### src/rtl/alarm_ringer.sv
// -----------------------------------------------------------------------------
// alarm_ringer
// -----------------------------------------------------------------------------
// Purpose:
//   Compares the stored alarm time (BCD hour/minute) with the running clock and
//   rings the buzzer for a bounded period. The ring can be stopped or snoozed
//   a limited number of times per alarm event. The buzzer beeps 1 s on / 1 s
//   off while ringing, starting with the on phase.
//
// Optional build macro:
//   HOURLY_CHIME_EN - when defined, a 2 s buzzer chime sounds at mm:ss = 00:00
//                     and 00:01 while idle, independent of alarm_on.
//
// Ports:
//   clk          in   system clock
//   cr           in   synchronous active-high reset
//   tick_1hz     in   one-clk pulse per second
//   alarm_on     in   alarm armed switch (level)
//   cur_hour     in   current hour   (BCD)
//   cur_minute   in   current minute (BCD)
//   cur_second   in   current second (BCD)
//   alarm_hour   in   alarm hour     (BCD)
//   alarm_minute in   alarm minute   (BCD)
//   stop_key     in   one-clk pulse, silence the alarm
//   snooze_key   in   one-clk pulse, snooze the alarm
//   buzzer       out  buzzer drive (registered)
//   ringing      out  high while ringing (registered)
//   snoozing     out  high while snoozing (registered)
//   snooze_left  out  snoozes remaining for the current alarm event
// -----------------------------------------------------------------------------
`timescale 1ns/1ps

module alarm_ringer #(
  parameter int RING_SECONDS   = 60,
  parameter int SNOOZE_SECONDS = 300,
  parameter int MAX_SNOOZE     = 3
) (
  input  logic       clk,
  input  logic       cr,
  input  logic       tick_1hz,
  input  logic       alarm_on,
  input  logic [7:0] cur_hour,
  input  logic [7:0] cur_minute,
  input  logic [7:0] cur_second,
  input  logic [7:0] alarm_hour,
  input  logic [7:0] alarm_minute,
  input  logic       stop_key,
  input  logic       snooze_key,
  output logic       buzzer,
  output logic       ringing,
  output logic       snoozing,
  output logic [2:0] snooze_left
);

  typedef enum logic [1:0] {
    ST_IDLE   = 2'd0,
    ST_RING   = 2'd1,
    ST_SNOOZE = 2'd2
  } state_t;

  localparam logic [9:0] RING_LAST   = 10'(RING_SECONDS - 1);
  localparam logic [9:0] SNOOZE_LAST = 10'(SNOOZE_SECONDS - 1);
  localparam logic [2:0] SNOOZE_MAX  = 3'(MAX_SNOOZE);

  state_t     state_q, state_d;
  logic [9:0] sec_cnt_q, sec_cnt_d;
  logic       beep_phase_q, beep_phase_d;
  logic [2:0] snooze_left_q, snooze_left_d;
  logic       match_q;
  logic       ringing_q, ringing_d;
  logic       snoozing_q, snoozing_d;
  logic       buzzer_q, buzzer_d;

  logic match;
  logic trigger;

  // Raw BCD equality; the alarm fires only at second 00 of the alarm minute.
  assign match = alarm_on
               & (cur_hour   == alarm_hour)
               & (cur_minute == alarm_minute)
               & (cur_second == 8'h00);

  // Rising edge of match: one trigger per alarm minute even if time is held.
  assign trigger = match & ~match_q;

  // ---------------------------------------------------------------------------
  // Next-state logic
  // ---------------------------------------------------------------------------
  always_comb begin
    state_d       = state_q;
    sec_cnt_d     = sec_cnt_q;
    beep_phase_d  = beep_phase_q;
    snooze_left_d = snooze_left_q;

    case (state_q)
      ST_IDLE: begin
        snooze_left_d = SNOOZE_MAX;
        if (trigger) begin
          state_d      = ST_RING;
          sec_cnt_d    = '0;
          beep_phase_d = 1'b1;
        end
      end

      ST_RING: begin
        if (!alarm_on || stop_key) begin
          state_d       = ST_IDLE;
          sec_cnt_d     = '0;
          beep_phase_d  = 1'b0;
          snooze_left_d = SNOOZE_MAX;
        end else if (snooze_key && (snooze_left_q != 3'd0)) begin
          state_d       = ST_SNOOZE;
          sec_cnt_d     = '0;
          snooze_left_d = snooze_left_q - 3'd1;
        end else if (tick_1hz) begin
          // An exhausted snooze key falls through to here, so it is ignored.
          if (sec_cnt_q == RING_LAST) begin
            state_d       = ST_IDLE;
            sec_cnt_d     = '0;
            beep_phase_d  = 1'b0;
            snooze_left_d = SNOOZE_MAX;
          end else begin
            sec_cnt_d    = sec_cnt_q + 10'd1;
            beep_phase_d = ~beep_phase_q;
          end
        end
      end

      ST_SNOOZE: begin
        if (!alarm_on || stop_key) begin
          state_d       = ST_IDLE;
          sec_cnt_d     = '0;
          beep_phase_d  = 1'b0;
          snooze_left_d = SNOOZE_MAX;
        end else if (tick_1hz) begin
          if (sec_cnt_q == SNOOZE_LAST) begin
            // Re-ring without reloading the snooze allowance.
            state_d      = ST_RING;
            sec_cnt_d    = '0;
            beep_phase_d = 1'b1;
          end else begin
            sec_cnt_d = sec_cnt_q + 10'd1;
          end
        end
      end

      default: begin
        state_d       = ST_IDLE;
        sec_cnt_d     = '0;
        beep_phase_d  = 1'b0;
        snooze_left_d = SNOOZE_MAX;
      end
    endcase
  end

  // ---------------------------------------------------------------------------
  // Output next values, taken from the next state so the registered outputs
  // follow the state register with the same edge.
  // ---------------------------------------------------------------------------
  always_comb begin
    ringing_d  = (state_d == ST_RING);
    snoozing_d = (state_d == ST_SNOOZE);
    buzzer_d   = ringing_d & beep_phase_d;
`ifdef HOURLY_CHIME_EN
    if ((state_d == ST_IDLE) && (cur_minute == 8'h00) &&
        ((cur_second == 8'h00) || (cur_second == 8'h01))) begin
      buzzer_d = 1'b1;
    end
`endif
  end

  // ---------------------------------------------------------------------------
  // State and output registers
  // ---------------------------------------------------------------------------
  always_ff @(posedge clk) begin
    if (cr) begin
      state_q       <= ST_IDLE;
      sec_cnt_q     <= '0;
      beep_phase_q  <= 1'b0;
      snooze_left_q <= SNOOZE_MAX;
      match_q       <= 1'b0;
      ringing_q     <= 1'b0;
      snoozing_q    <= 1'b0;
      buzzer_q      <= 1'b0;
    end else begin
      state_q       <= state_d;
      sec_cnt_q     <= sec_cnt_d;
      beep_phase_q  <= beep_phase_d;
      snooze_left_q <= snooze_left_d;
      match_q       <= match;
      ringing_q     <= ringing_d;
      snoozing_q    <= snoozing_d;
      buzzer_q      <= buzzer_d;
    end
  end

  assign buzzer      = buzzer_q;
  assign ringing     = ringing_q;
  assign snoozing    = snoozing_q;
  assign snooze_left = snooze_left_q;

endmodule

### config.mk
export PLATFORM = asap7
export DESIGN_NAME = alarm_ringer
export DESIGN_NICKNAME = d
export VERILOG_FILES = /design/src/rtl/alarm_ringer.sv
export SDC_FILE = /design/constraint.sdc
export NUM_CORES = 1
export LEC_CHECK = 0
export ABC_CLOCK_PERIOD_IN_PS = 387
export BUFFER_PORTS_ARGS = -buffer_cell BUFx2_ASAP7_75t_R
export CORE_MARGIN = 1.5
export CORE_UTILIZATION = 52
export CORNER = TC
export CTS_BUF_LIST = BUFx8_ASAP7_75t_R BUFx16f_ASAP7_75t_R
export CTS_CLUSTER_DIAMETER = 20
export DETAILED_ROUTE_END_ITERATION = 6
export GPL_TIMING_DRIVEN = 0
export PLACE_DENSITY = 0.81
export SYNTH_ARGS = -nofsm -noshare
export SYNTH_HDL_FRONTEND = slang
export SYNTH_SLANG_ARGS = --single-unit
export TNS_END_PERCENT = 100
### constraint.sdc
# times in ps, capacitances in fF
create_clock -name clk -period 387 [get_ports clk]
set_input_delay 58.05 -clock clk [delete_from_list [all_inputs] [get_ports clk]]
set_output_delay 58.05 -clock clk [all_outputs]
set_load 0.5 [all_outputs]
== After elaboration in Yosys (flattened, before gate mapping) ==
Cells that the tools add are included.

* Output and inout bits: 6
* Logic and storage cells: 71
* Input port bits: 46
* Bits in registers: 20

* $add $sub $neg: 2
* Eq/ne operators: 13
* Bitwise operators: 7
* Mux-type cells: 33
* Reduce and logical (&&, ||, !) cells: 8

{| class="wikitable"
|+ Operators with widths
! cell !! count
|-
| 10-bit 2-to-1 mux || 8
|-
| 10-bit one-hot mux with 3 select lines || 1
|-
| 8-bit == test || 2
|-
| 2-bit 2-to-1 mux || 8
|-
| 3-bit 2-to-1 mux || 5
|-
| 10-bit by 1-bit adder with 10-bit output, second input constant || 1
|-
| 10-bit by 6-bit == test with 1-bit output, second input constant || 1
|-
| 10-bit by 9-bit == test with 1-bit output, second input constant || 1
|-
| 8-bit zero test || 1
|-
| 1-bit 2-to-1 mux || 8
|-
| 4-bit != test, second input constant || 2
|-
| 2-bit one-hot mux with 3 select lines || 1
|-
| 3-bit one-hot mux with 2 select lines || 1
|-
| 3-bit AND reduction || 2
|-
| 1-bit AND || 5
|-
| 2-bit by 1-bit == test with 1-bit output, second input constant || 2
|-
| 2-bit == test, second input constant || 2
|-
| 2-bit != test, second input constant || 2
|-
| 3-bit != test, second input constant || 1
|-
| 1-bit one-hot mux with 3 select lines || 1
|-
| 3-bit nonzero test || 1
|-
| 3-bit by 1-bit subtractor with 3-bit output, second input constant || 1
|-
| 2-bit zero test || 1
|-
| 1-bit inverter || 2
|-
| other kinds (3) || 3
|}

== Depth between registers and ports, before layout ==
Gate-level depths: netlist (run 1).

* Word-level depth: 9
* Gate-level depth with buffers: 7
* Mapped depth without buffers: 6

== Least setup slack after synthesis (run 1) ==
OpenSTA, ideal clock, no wires.

* Path kind: input -> register
* Start point: input port cur_second[6]
* End point: register sec_cnt_q[6]
* Buffers on the path: 1
* Data arrival time: 290.4 ps
* Setup time: 20.1 ps
* Stages on the path: 7
* Data required time: 366.9 ps
* Path slack: 76.5 ps
* Cell sequence: OR4x1 -> OR4x1 -> OR4x1 -> OR5x1 -> BUFx6f -> AOI21x1 -> OA211x2

* Cells in the longest elaborated chain, start to end: 5

{| class="wikitable"
|+ RTL lines
! what !! line !! RTL
|-
| start: declaration || 44 || <nowiki>input logic [7:0] cur_second,</nowiki>
|-
| 8-bit zero test || 81 || <nowiki>& (cur_second == 8'h00);</nowiki>
|-
| 1-bit AND || 81 ||
|-
| 1-bit AND || 84 || <nowiki>assign trigger = match & ~match_q;</nowiki>
|-
| 2-bit != test (no source line) || - ||
|-
| 3-bit AND reduction (no source line) || - ||
|-
| end signal: assignment || 187 || <nowiki>sec_cnt_q <= sec_cnt_d;</nowiki>
|-
| end: declaration || 66 || <nowiki>logic [9:0] sec_cnt_q, sec_cnt_d;</nowiki>
|}

Every way passes these cells.
A chain may end at the register's enable or synchronous reset.

== Worst setup path after layout (run 1) ==
* Start point: register sec_cnt_q[0]
* End point: register sec_cnt_q[8]

* Cells in the longest elaborated chain, start to end: 6
* Elaborated cells on any way between the ends: 11
* Classes of those cells: add/sub (1); eq/ne (2); mux (8)

{| class="wikitable"
|+ RTL lines
! what !! line !! RTL
|-
| 10-bit by 1-bit adder with 10-bit output / 10-bit by 6-bit == test with 1-bit output (equally long branches) || 123, 142, 117 ||
|-
| 10-bit 2-to-1 mux || 117 || <nowiki>if (sec_cnt_q == RING_LAST) begin</nowiki>
|-
| 10-bit 2-to-1 mux || 115 || <nowiki>end else if (tick_1hz) begin</nowiki>
|-
| 10-bit 2-to-1 mux || 111 || <nowiki>end else if (snooze_key && (snooze_left_q != 3'd0)) begin</nowiki>
|-
| 10-bit 2-to-1 mux || 106 || <nowiki>if (!alarm_on || stop_key) begin</nowiki>
|-
| 10-bit one-hot mux with 3 select lines * || 95 || <nowiki>case (state_q)</nowiki>
|}

Every way passes the cells marked *; elsewhere a longest branch is shown, timed or not. The select of a mux whose other input is x is not followed.

==> impl_metrics.sql, run 1 <==
INSERT INTO impl_metrics (metric_group, metric, value, unit) VALUES
('run_status', 'run_status', 'finished clean', ''),
('pwr', 'cellLeakagePower', '24.05', 'nW'),
('worst_hold_path', 'timing.hold.worst_path_depth', '2', ''),
('setup_path', 'cpMostUsedCell', 'OA211x2_ASAP7_75t_R', ''),
('route', 'detail_route.wirelength', '458', 'µm'),
('worst_hold_path', 'timing.hold.worst.start', 'cr', ''),
('route', 'routed-via-count', '1863', ''),
('setup_path', 'cpMaxStageDelayCell', 'DFFHQNx1_ASAP7_75t_R', ''),
('setup_path', 'critical_path_required', '428', 'ps'),
('synthesis', 'synthesis.area', '21.05', 'µm²'),
('setup_path', 'crit_path_end_kind', 'register', ''),
('layout', 'drive_gt1_share', '43.78', '%'),
('grt', 'wire_length_of_the_first_global_routing_pass', '752', 'µm'),
('setup_path', 'worst_r2r_end', 'sec_cnt_q[8]', ''),
('layout', 'syn2layout_area_growth', '27.01', '%'),
('timing', 'fin_setup_tns', '0', 'ps'),
('setup_path', 'r2r-start', 'sec_cnt_q[0]', ''),
('clock_tree', 'clk_path_buf_depth', '2', ''),
('setup_path', 'slowest_delay', '70', 'ps'),
('timing', 'hold_viol', '0', ''),
('layout', 'filler_cell_count', '218', ''),
('route', 'detailedRoute.firstPassIterationCount', '4', ''),
('layout', 'ff_latch_area', '5.249', 'µm²'),
('clock_tree', 'clock_tree.root_cell', 'BUFx8_ASAP7_75t_R', ''),
('clock_tree', 'tritoncts', 'done', ''),
('setup_path', 'crit_path_end', 'sec_cnt_q[8]', ''),
('layout', 'diodes', '0', ''),
('placement', 'place.gp.congestion', '0.5120', ''),
('layout', 'combined_area_of_the_multi_input_logic_cells', '14.04', 'µm²'),
('grt', 'track_usage', '6.429', '%'),
('layout', 'most-common-layout-cells', 'BUFx2_ASAP7_75t_R, INVx1_ASAP7_75t_R, DFFHQNx1_ASAP7_75t_R, OA211x2_ASAP7_75t_R, OR3x1_ASAP7_75t_R', ''),
('clock_tree', 'numCtsBuffers', '3', ''),
('setup_path', 'worst_setup_path_start_kind', 'register', ''),
('timing', 'maxSlewViolCount', '0', ''),
('pwr', 'totalPowerFinal', '130.6', 'µW'),
('setup_path', 'reg2reg_slack', '68', 'ps'),
('die', 'start_util', '53.66', '%'),
('run', 'maxCapViolations', '0', ''),
('setup_path', 'critical_path.startpoint', 'sec_cnt_q[0]', ''),
('route', 'post_drt_via_cell_ratio', '6.677', ''),
('timing', 'finalCritPeriodShare', '82.53', '%'),
('clock_tree', 'tritoncts_num_sinks', '18', ''),
('route', 'dr.first_iter.drc_count', '29', ''),
('pwr', 'worst_ir_drop_vdd', '2.438', 'mV'),
('route', 'ant_nets', '0', ''),
('synthesis', 'post_synth_inst_count', '179', ''),
('setup_path', 'critPathTopFamily', 'simple AND/OR/NAND/NOR gates', ''),
('setup_path', 'buffers_inverters_on_critical_path', '0', ''),
('synthesis', 'avgSynthCellArea', '0.1176', 'µm²'),
('layout', 'final_common_cell', 'BUFx2_ASAP7_75t_R', ''),
('grt', 'grt_max_degree', '11', ''),
('timing', 'maxSlewHeadroom', '82.32', '%'),
('timing', 'finalSetupViolCount', '0', ''),
('worst_hold_path', 'min-delay-path-class', 'in2reg', ''),
('timing', 'clock_skews', '1.655', 'ps'),
('die', 'die_w', '9.362', 'µm'),
('setup_path', 'timing_worst_setup_path_type', 'reg2reg', ''),
('clock_tree', 'clk_pin_slew_worst_paths', '15', 'ps'),
('setup_path', 'timing.reg2reg.worst_path_depth', '6', ''),
('placement', 'numPortBuffers', '50', ''),
('setup_path', 'critPathMaxFanout', '7', ''),
('pwr', 'powerDensity', '4883', 'mW/mm²'),
('die', 'die_area', '87.65', 'µm²'),
('clock_tree', 'ctsHtreeMaxLevel', '1', ''),
('synthesis', 'yosysWarnings', '1', ''),
('die', 'boundaryPins', '52', ''),
('die', 'core_area', '39.23', 'µm²'),
('layout', 'fin_nets', '280', ''),
('clock_tree', 'cts_hold_buf', '0', ''),
('clock_tree', 'post-cts-setup-buffer-count', '0', ''),
('die', 'num_rows', '23', '');
## sequential cells by signal (all words and copies together) (netlist names)
register / cells
snooze_left: 3
sec_cnt_q: 10
buzzer: 1
beep_phase_q: 1
state_q: 2
match_q: 1
## routing by layer
metal / wire [µm] / vias to the layer above / track usage, %
M7: 0 / - / 0
M6: 0 / 0 / 0
M5: 28 / 0 / 2.657
M4: 63 / 30 / 4.425
M3: 207 / 135 / 12.41
M2: 158 / 944 / 12.08
M1: - / 754 / -
## area by class of cell
class                           instances  area share, %
Multi-Input combinational cell        126          52.51
Buffer                                  4          1.527
Inverter                               31          5.071
Timing Repair Buffer                   50          13.63
Sequential cell                        18          19.63
Clock buffer                            4          2.617
Tap cell                               46          5.016
## per-stage QoR
stage	utilization [%]	instances	cell area, µm²	hold slack [ps]
2_1_floorplan	-	179	21.05	74.59
3_3_place_gp	66.37	275	26.04	79.46
3_5_place_dp	66.37	275	26.04	80.19
4_1_cts	68.15	279	26.74	40.07
5_1_grt	68.15	279	26.74	40.57
6_report	68.15	279	26.74	39.71
## worst min-delay path by stage
| stage | endpoint |
|---|---|
| 2_1_floorplan | sec_cnt_q[9] |
| 3_3_place_gp | sec_cnt_q[9] |
| 3_5_place_dp | sec_cnt_q[9] |
| 4_1_cts | state_q[0] |
| 5_1_grt | state_q[0] |
| 6_report | state_q[0] |
## cells in the mapped netlist, drive strengths merged
master  count  area (µm²)
AND5        3      0.3499
AND3        6      0.5249
OR5         2      0.2333
OA211      13       1.516
AO31        1      0.2333
OR4         9      0.9331
XNOR2       3      0.4811
NAND2      10      0.8748
XOR2        9       1.443
AO221       6      0.8748
AO22        4      0.5249
AOI21       9       1.050
NOR2        5      0.4374
AO21        8      0.6998
OAI21       4      0.4666
AND2        2      0.1750
OA22        1      0.1458
BUF         4      0.4082
AND4        2      0.2041
DFFHQN     18       5.249
OR3        11      0.9623
AO32        1      0.1166
NOR3        2      0.3208
OAI22       1      0.1458
INV        31       1.356
OA21        7      0.7144
OR2         7      0.6124
## power by group
part / switching (mW) / leakage [nW] / internal (mW) / total, mW
Combinational: 0.00931 / 19.2 / 0.0127 / 0.0220
Sequential: 0.00000000128 / 3.92 / 0.0553 / 0.0553
Clock: 0.0183 / 0.955 / 0.0350 / 0.0533
Total: 0.0276 / 24.1 / 0.103 / 0.131
## worst register-to-register path, stage delays in order (launching register included)
cell and delay, ps:
DFFHQNx1_ASAP7_75t_R 70, OR3x1_ASAP7_75t_R 37, OR5x1_ASAP7_75t_R 60, OA211x2_ASAP7_75t_R 44
OR2x2_ASAP7_75t_R 35, AO221x1_ASAP7_75t_R 34, OA211x2_ASAP7_75t_R 36
## cell families after synthesis
family                 synth area share, %
flip-flops                           24.93
XOR/XNOR                             9.141
buffers and inverters                8.380
AND/OR/NAND/NOR                      26.73
AO/OA/AOI/OAI                        30.82
Note: power is estimated with default switching activity, not from simulation.
==> run 2, diff against run 1 <==
--- a/config.mk
+++ b/config.mk
@@ -5,16 +5,16 @@
 export SDC_FILE = /design/constraint.sdc
 export NUM_CORES = 1
 export LEC_CHECK = 0
-export ABC_CLOCK_PERIOD_IN_PS = 387
+export ABC_CLOCK_PERIOD_IN_PS = 260
 export BUFFER_PORTS_ARGS = -buffer_cell BUFx2_ASAP7_75t_R
 export CORE_MARGIN = 1.5
-export CORE_UTILIZATION = 52
+export CORE_UTILIZATION = 47
 export CORNER = TC
 export CTS_BUF_LIST = BUFx8_ASAP7_75t_R BUFx16f_ASAP7_75t_R
 export CTS_CLUSTER_DIAMETER = 20
 export DETAILED_ROUTE_END_ITERATION = 6
 export GPL_TIMING_DRIVEN = 0
-export PLACE_DENSITY = 0.81
+export PLACE_DENSITY = 0.78
 export SYNTH_ARGS = -nofsm -noshare
 export SYNTH_HDL_FRONTEND = slang
 export SYNTH_SLANG_ARGS = --single-unit
==> constraint.sdc (replaced) <==
# times in ps, capacitances in fF
create_clock -name clk -period 260 [get_ports clk]
set_input_delay 39 -clock clk [delete_from_list [all_inputs] [get_ports clk]]
set_output_delay 39 -clock clk [all_outputs]
set_load 0.5 [all_outputs]
==> impl_metrics.sql, run 2 (synthesis gave the netlist of run 1 again) <==
INSERT INTO impl_metrics (metric_group, metric, value, unit) VALUES
('timing', 'worst-slew-pin-transition', '48.49', 'ps'),
('placement', 'detailedPlacementHpwl', '382.3', 'µm'),
('layout', 'fin_nets', '297', ''),
('layout', 'final_cell_area', '28.29', 'µm²'),
('route', 'post_drt_via_cell_ratio', '6.424', ''),
('layout', 'drive_gt1_share', '48.59', '%'),
('die', 'die_area', '93.93', 'µm²'),
('setup_path', 'timing_worst_setup_path_type', 'reg2reg', ''),
('grt', 'grt_max_degree', '11', ''),
('timing', 'layout_setup_ws', '-22.74', 'ps'),
('route', 'detail_route.wirelength.m2', '167', 'µm'),
('route', 'm4_length', '72', 'µm'),
('timing', 'maxSlewHeadroom', '84.85', '%'),
('timing', 'highest_achievable_clock_rate', '3.537', 'GHz'),
('layout', 'register_ranked_first_by_flip_flop_count', 'sec_cnt_q', ''),
('placement', 'placed_cells', '277', ''),
('layout', 'diodes', '0', ''),
('setup_path', 'cp.arrival', '323', 'ps'),
('layout', 'largest_register_ffs', '10', ''),
('grt', 'grt_overflow', '0', ''),
('clock_tree', 'numCtsBuffers', '3', ''),
('setup_path', 'critical_path_required', '301', 'ps'),
('pwr', 'powerDensity', '6379', 'mW/mm²'),
('setup_path', 'crit_path_end_kind', 'register', ''),
('route', 'ant_nets', '0', ''),
('clock_tree', 'clk_pin_slew_worst_paths', '14', 'ps'),
('clock_tree', 'clock_tree.root_cell', 'BUFx8_ASAP7_75t_R', ''),
('clock_tree', 'cts_hold_buf', '0', ''),
('placement', 'place.gp.congestion', '0.5155', ''),
('timing', 'maxSlewViolCount', '0', ''),
('route', 'top_signal_layer_used', 'M5', ''),
('layout', 'final_common_cell', 'BUFx2_ASAP7_75t_R', ''),
('clock_tree', 'tritoncts', 'done', ''),
('layout', 'finalCoreUtilization', '65.72', '%'),
('placement', 'numPortBuffers', '50', ''),
('worst_hold_path', 'min-delay-path-class', 'in2reg', ''),
('timing', 'grt_setup_unrepaired', 'true', ''),
('route', 'route.detailed.drc', '0', ''),
('route', 'wl_per_cell', '1.586', 'µm'),
('pwr', 'totalPowerFinal', '180.4', 'µW'),
('layout', 'syn2layout_area_growth', '34.35', '%'),
('grt', 'wire_length_of_the_first_global_routing_pass', '792', 'µm'),
('route', 'detailed_routed_wire_length_on_m3', '210', 'µm'),
('placement', 'pre_cts_slack', '-52.70', 'ps'),
('clock_tree', 'ctsHtreeMaxLevel', '1', ''),
('setup_path', 'cpMostUsedCell', 'OA211x2_ASAP7_75t_R', ''),
('route', 'dr.first_iter.drc_count', '43', ''),
('die', 'num_rows', '24', ''),
('die', 'chipHeight', '9.692', 'µm'),
('timing', 'fin_setup_tns', '-168.7', 'ps'),
('die', 'core_area', '43.04', 'µm²'),
('die', 'die_w', '9.692', 'µm'),
('clock_tree', 'clk_path_buf_depth', '2', ''),
('layout', 'final_cell_count_no_fill', '297', ''),
('run_status', 'failing_checks', 'negative setup slack', ''),
('die', 'start_util', '48.92', '%'),
('pwr', 'worst_ir_drop_vdd', '2.588', 'mV'),
('setup_path', 'worstPathCellList', 'OR3x1 > OR5x1 > OA211x2 > OR2x6 > AO221x1 > OA211x2', ''),
('run', 'maxCapViolations', '0', ''),
('timing', 'period_needed', '282.7', 'ps'),
('timing', 'clock_skews', '1.746', 'ps'),
('grt', 'via_count_of_the_first_global_routing_pass', '1806', ''),
('setup_path', 'cpMaxStageDelayCell', 'DFFHQNx1_ASAP7_75t_R', ''),
('layout', 'most-common-layout-cells', 'BUFx2_ASAP7_75t_R, INVx1_ASAP7_75t_R, DFFHQNx1_ASAP7_75t_R, BUFx3_ASAP7_75t_R, OA211x2_ASAP7_75t_R', ''),
('die', 'boundaryPins', '52', ''),
('route', 'detailedRoute.firstPassIterationCount', '4', ''),
('timing', 'worst_hold_slack', '20.40', 'ps'),
('clock_tree', 'clock_latency_late_sink', '44', 'ps'),
('setup_path', 'reg2reg_slack', '-23', 'ps'),
('layout', 'filler_cell_count', '241', ''),
('clock_tree', 'tritoncts_num_sinks', '18', ''),
('run_status', 'run_status', 'finished, violations left', ''),
('timing', 'finalSetupViolCount', '10', ''),
('route', 'detail_route.wirelength', '471', 'µm'),
('placement', 'placed_area', '26.11', 'µm²'),
('setup_path', 'critPathMaxFanout', '7', ''),
('pwr', 'cellLeakagePower', '27.74', 'nW'),
('timing', 'hold_viol', '0', ''),
('route', 'routed-via-count', '1908', ''),
('grt', 'track_usage', '6.138', '%'),
('setup_path', 'slowest_delay', '59', 'ps'),
('timing', 'finalCritPeriodShare', '108.7', '%'),
('setup_path', 'worst_setup_path_start_kind', 'register', '');
==> run 2: cell types whose count changed in the layout (fill, tap and decap cells not counted), sizes merged <==
cell  delta
BUF     +16
==> run 2: cell type report <==
type                    count  area, µm²  share of cell area [%]
plain buffers               4     0.4082                   1.443
clock buffers               3     0.5249                   1.856
inverters                  31      1.356                   4.794
multi-input cells         126      14.22                   50.26
flip-flops and latches     18      5.249                   18.56
well taps                  48      1.400                   4.948
repair buffers             67      5.132                   18.14
==> run 2: path summary, 6_finish.rpt <==
kind / from / to / depth (start not counted)
setup reg to reg: sec_cnt_q[3] / sec_cnt_q[8] / 6
hold / removal: cr / state_q[0] / 2
hold reg to reg: sec_cnt_q[9] / sec_cnt_q[9] / 2
setup / recovery: sec_cnt_q[3] / sec_cnt_q[8] / 6
==> run 2: critical path: cells and delay by family (launching register included) <==
family	cells	cell delay (ps)
AO/OA/AOI/OAI	3	108
flip-flops	1	59
AND/OR/NAND/NOR	3	111
==> run 2: power by group <==
part / leakage (nW) / internal, mW / switching, mW
logic: 23.1 / 0.0189 / 0.0138
registers: 3.92 / 0.0824 / 0.00000000149
clock network: 0.716 / 0.0393 / 0.0260
==> run 2: what timing repair did <==
action,CTS,global route
setup endpoints to repair,16,15
setup buffers,15,2
pin swaps,10,14
resized for setup,3,0
==> run 2: per-layer routing <==
layer | vias up | GRT usage [%]
M6 | 0 | 0
M2 | 949 | 12.76
M4 | 29 | 3.814
M3 | 143 | 11.21
M7 | - | 0
M1 | 787 | -
M5 | 0 | 2.299
==> run 3, diff against run 2 <==
--- a/config.mk
+++ b/config.mk
@@ -15,6 +15,7 @@
 export DETAILED_ROUTE_END_ITERATION = 6
 export GPL_TIMING_DRIVEN = 0
 export PLACE_DENSITY = 0.78
+export REMOVE_ABC_BUFFERS = 1
 export SYNTH_ARGS = -nofsm -noshare
 export SYNTH_HDL_FRONTEND = slang
 export SYNTH_SLANG_ARGS = --single-unit
==> impl_metrics.sql, run 3 (synthesis gave the netlist of run 1 again) <==
INSERT INTO impl_metrics (metric_group, metric, value, unit) VALUES
('die', 'die_w', '9.692', 'µm'),
('timing', 'finalSetupViolCount', '16', ''),
('setup_path', 'timing_worst_setup_path_type', 'reg2reg', ''),
('setup_path', 'crit_path_end', 'sec_cnt_q[8]', ''),
('pwr', 'worst_ir_drop_vdd', '2.208', 'mV'),
('route', 'top_signal_layer_used', 'M5', ''),
('timing', 'maxSlewViolCount', '0', ''),
('layout', 'largest_register_ffs', '10', ''),
('timing', 'finalCritPeriodShare', '110.8', '%'),
('clock_tree', 'clock_tree.root_cell', 'BUFx8_ASAP7_75t_R', ''),
('placement', 'placed_cells', '274', ''),
('run', 'maxCapViolations', '0', ''),
('route', 'dr.first_iter.drc_count', '49', ''),
('setup_path', 'worst_r2r_end', 'sec_cnt_q[8]', ''),
('grt', 'track_usage', '6.257', '%'),
('pwr', 'p_int', '153.0', 'µW'),
('clock_tree', 'clk_pin_slew_worst_paths', '16', 'ps'),
('setup_path', 'r2r-start', 'sec_cnt_q[1]', ''),
('layout', 'most-common-layout-cells', 'BUFx2_ASAP7_75t_R, INVx1_ASAP7_75t_R, DFFHQNx1_ASAP7_75t_R, BUFx3_ASAP7_75t_R, OA211x2_ASAP7_75t_R', ''),
('setup_path', 'critical_path_required', '301', 'ps'),
('layout', 'final_cell_count_no_fill', '294', ''),
('pwr', 'powerDensity', '6925', 'mW/mm²'),
('placement', 'numPortBuffers', '51', ''),
('timing', 'worst_hold_slack', '21.33', 'ps'),
('layout', 'drive_gt1_share', '48.37', '%'),
('route', 'post_drt_via_cell_ratio', '6.507', ''),
('run_status', 'failing_checks', 'negative setup slack', ''),
('timing', 'maxSlewHeadroom', '77.51', '%'),
('clock_tree', 'ctsHtreeMaxLevel', '1', ''),
('route', 'route.detailed.drc', '0', ''),
('placement', 'place.gp.congestion', '0.5173', ''),
('layout', 'diodes', '0', ''),
('route', 'routed-via-count', '1913', ''),
('die', 'boundaryPins', '52', ''),
('setup_path', 'worst_setup_path_start_kind', 'register', ''),
('clock_tree', 'tritoncts_num_sinks', '18', ''),
('worst_hold_path', 'min-delay-path-class', 'in2reg', ''),
('layout', 'finalCoreUtilization', '65.62', '%'),
('layout', 'register_ranked_first_by_flip_flop_count', 'sec_cnt_q', ''),
('pwr', 'share_comb_of_total_power', '16.7', '%'),
('grt', 'wire_length_of_the_first_global_routing_pass', '800', 'µm'),
('placement', 'detailedPlacementHpwl', '380.3', 'µm'),
('clock_tree', 'clk_path_buf_depth', '2', ''),
('route', 'detailedRoute.firstPassIterationCount', '4', ''),
('pwr', 'p_sw_share', '21.76', '%'),
('setup_path', 'critPathMaxFanout', '7', ''),
('clock_tree', 'tritoncts', 'done', ''),
('setup_path', 'cp.arrival', '329', 'ps'),
('layout', 'fin_nets', '293', ''),
('layout', 'final_cell_area', '28.24', 'µm²'),
('clock_tree', 'clock_latency_late_sink', '45', 'ps'),
('die', 'die_area', '93.93', 'µm²'),
('route', 'detailed_routed_wire_length_on_m3', '235', 'µm'),
('route', 'wl_per_cell', '1.701', 'µm'),
('layout', 'syn2layout_area_growth', '34.14', '%'),
('run_status', 'run_status', 'finished, violations left', ''),
('grt', 'grt_max_degree', '12', ''),
('die', 'core_area', '43.04', 'µm²'),
('placement', 'placed_area', '25.76', 'µm²'),
('placement', 'pre_cts_slack', '-70.20', 'ps'),
('route', 'detail_route.wirelength.m2', '174', 'µm'),
('setup_path', 'crit_path_end_kind', 'register', ''),
('pwr', 'p_switching', '42.55', 'µW'),
('die', 'chipHeight', '9.692', 'µm'),
('timing', 'clock_skews', '2.031', 'ps'),
('timing', 'fin_setup_tns', '-269.7', 'ps'),
('timing', 'hold_viol', '0', ''),
('setup_path', 'critical_path.startpoint', 'sec_cnt_q[1]', ''),
('die', 'start_util', '48.92', '%'),
('layout', 'final_common_cell', 'BUFx2_ASAP7_75t_R', ''),
('timing', 'period_needed', '288.0', 'ps'),
('setup_path', 'reg2reg_slack', '-28', 'ps'),
('grt', 'via_count_of_the_first_global_routing_pass', '1771', ''),
('worst_hold_path', 'timing.hold.worst.start', 'cr', ''),
('timing', 'layout_setup_ws', '-28.05', 'ps'),
('setup_path', 'timing.reg2reg.worst_path_depth', '6', ''),
('pwr', 'totalPowerFinal', '195.6', 'µW'),
('timing', 'grt_setup_unrepaired', 'true', ''),
('pwr', 'cellLeakagePower', '27.48', 'nW'),
('die', 'num_rows', '24', ''),
('timing', 'highest_achievable_clock_rate', '3.472', 'GHz'),
('clock_tree', 'numCtsBuffers', '3', ''),
('route', 'detail_route.wirelength', '500', 'µm'),
('pwr', 'clock_power_share', '41.2', '%'),
('pwr', 'sequentialPowerShare', '42.1', '%'),
('route', 'ant_nets', '0', ''),
('route', 'm4_length', '67', 'µm'),
('timing', 'worst-slew-pin-transition', '71.98', 'ps'),
('grt', 'grt_overflow', '0', '');
-- run 3: worst min path at each step --
stage / to / cells past startpoint
after floorplan: beep_phase_q / 1
after global placement: beep_phase_q / 2
after detailed placement: beep_phase_q / 2
after CTS: beep_phase_q / 2
after global routing: beep_phase_q / 2
final: beep_phase_q / 2
-- run 3: repair_timing --
action / 4_1_cts / 5_1_grt
hold buffers: 0 / 0
gates cloned: 1 / 0
resized for setup: 8 / 0
endpoints found under the hold margin: 0 / 0
endpoints found under the setup margin: 16 / 16
setup buffers: 10 / 5
pin swaps: 23 / 8
-- run 3: layer usage --
metal | up-vias | track usage [%]
M6 | 0 | 0
M5 | 0 | 1.692
M1 | 784 | -
M7 | - | 0
M4 | 29 | 3.898
M2 | 964 | 12.97
M3 | 136 | 11.95
-- run 3: critical path, stage by stage (launching register included) --
cell and delay [ps]:
DFFHQNx1_ASAP7_75t_R 58, OR3x1_ASAP7_75t_R 33, OR5x1_ASAP7_75t_R 51, OA211x2_ASAP7_75t_R 43, OR2x6_ASAP7_75t_R 32, AO221x1_ASAP7_75t_R 30
OA211x2_ASAP7_75t_R 36
-- run 3: cell type report --
class	instances	area (µm²)
fillers	229	14.80
multi-input cells	127	14.45
flip-flops and latches	18	5.249
repair buffers	66	5.088
well taps	48	1.400
inverters	31	1.356
clock buffers	4	0.6998
-- run 3: power groups by stage --
| stage | logic, mW | clock network (mW) | registers, mW |
|---|---|---|---|
| global placement | 0.0321 | 0 | 0.0849 |
| floorplan | 0.0169 | 0 | 0.0849 |
| CTS | 0.0327 | 0.0813 | 0.0823 |
| detailed placement | 0.0325 | 0 | 0.0849 |
| global route | 0.0342 | 0.0830 | 0.0822 |
| finish | 0.0327 | 0.0806 | 0.0822 |
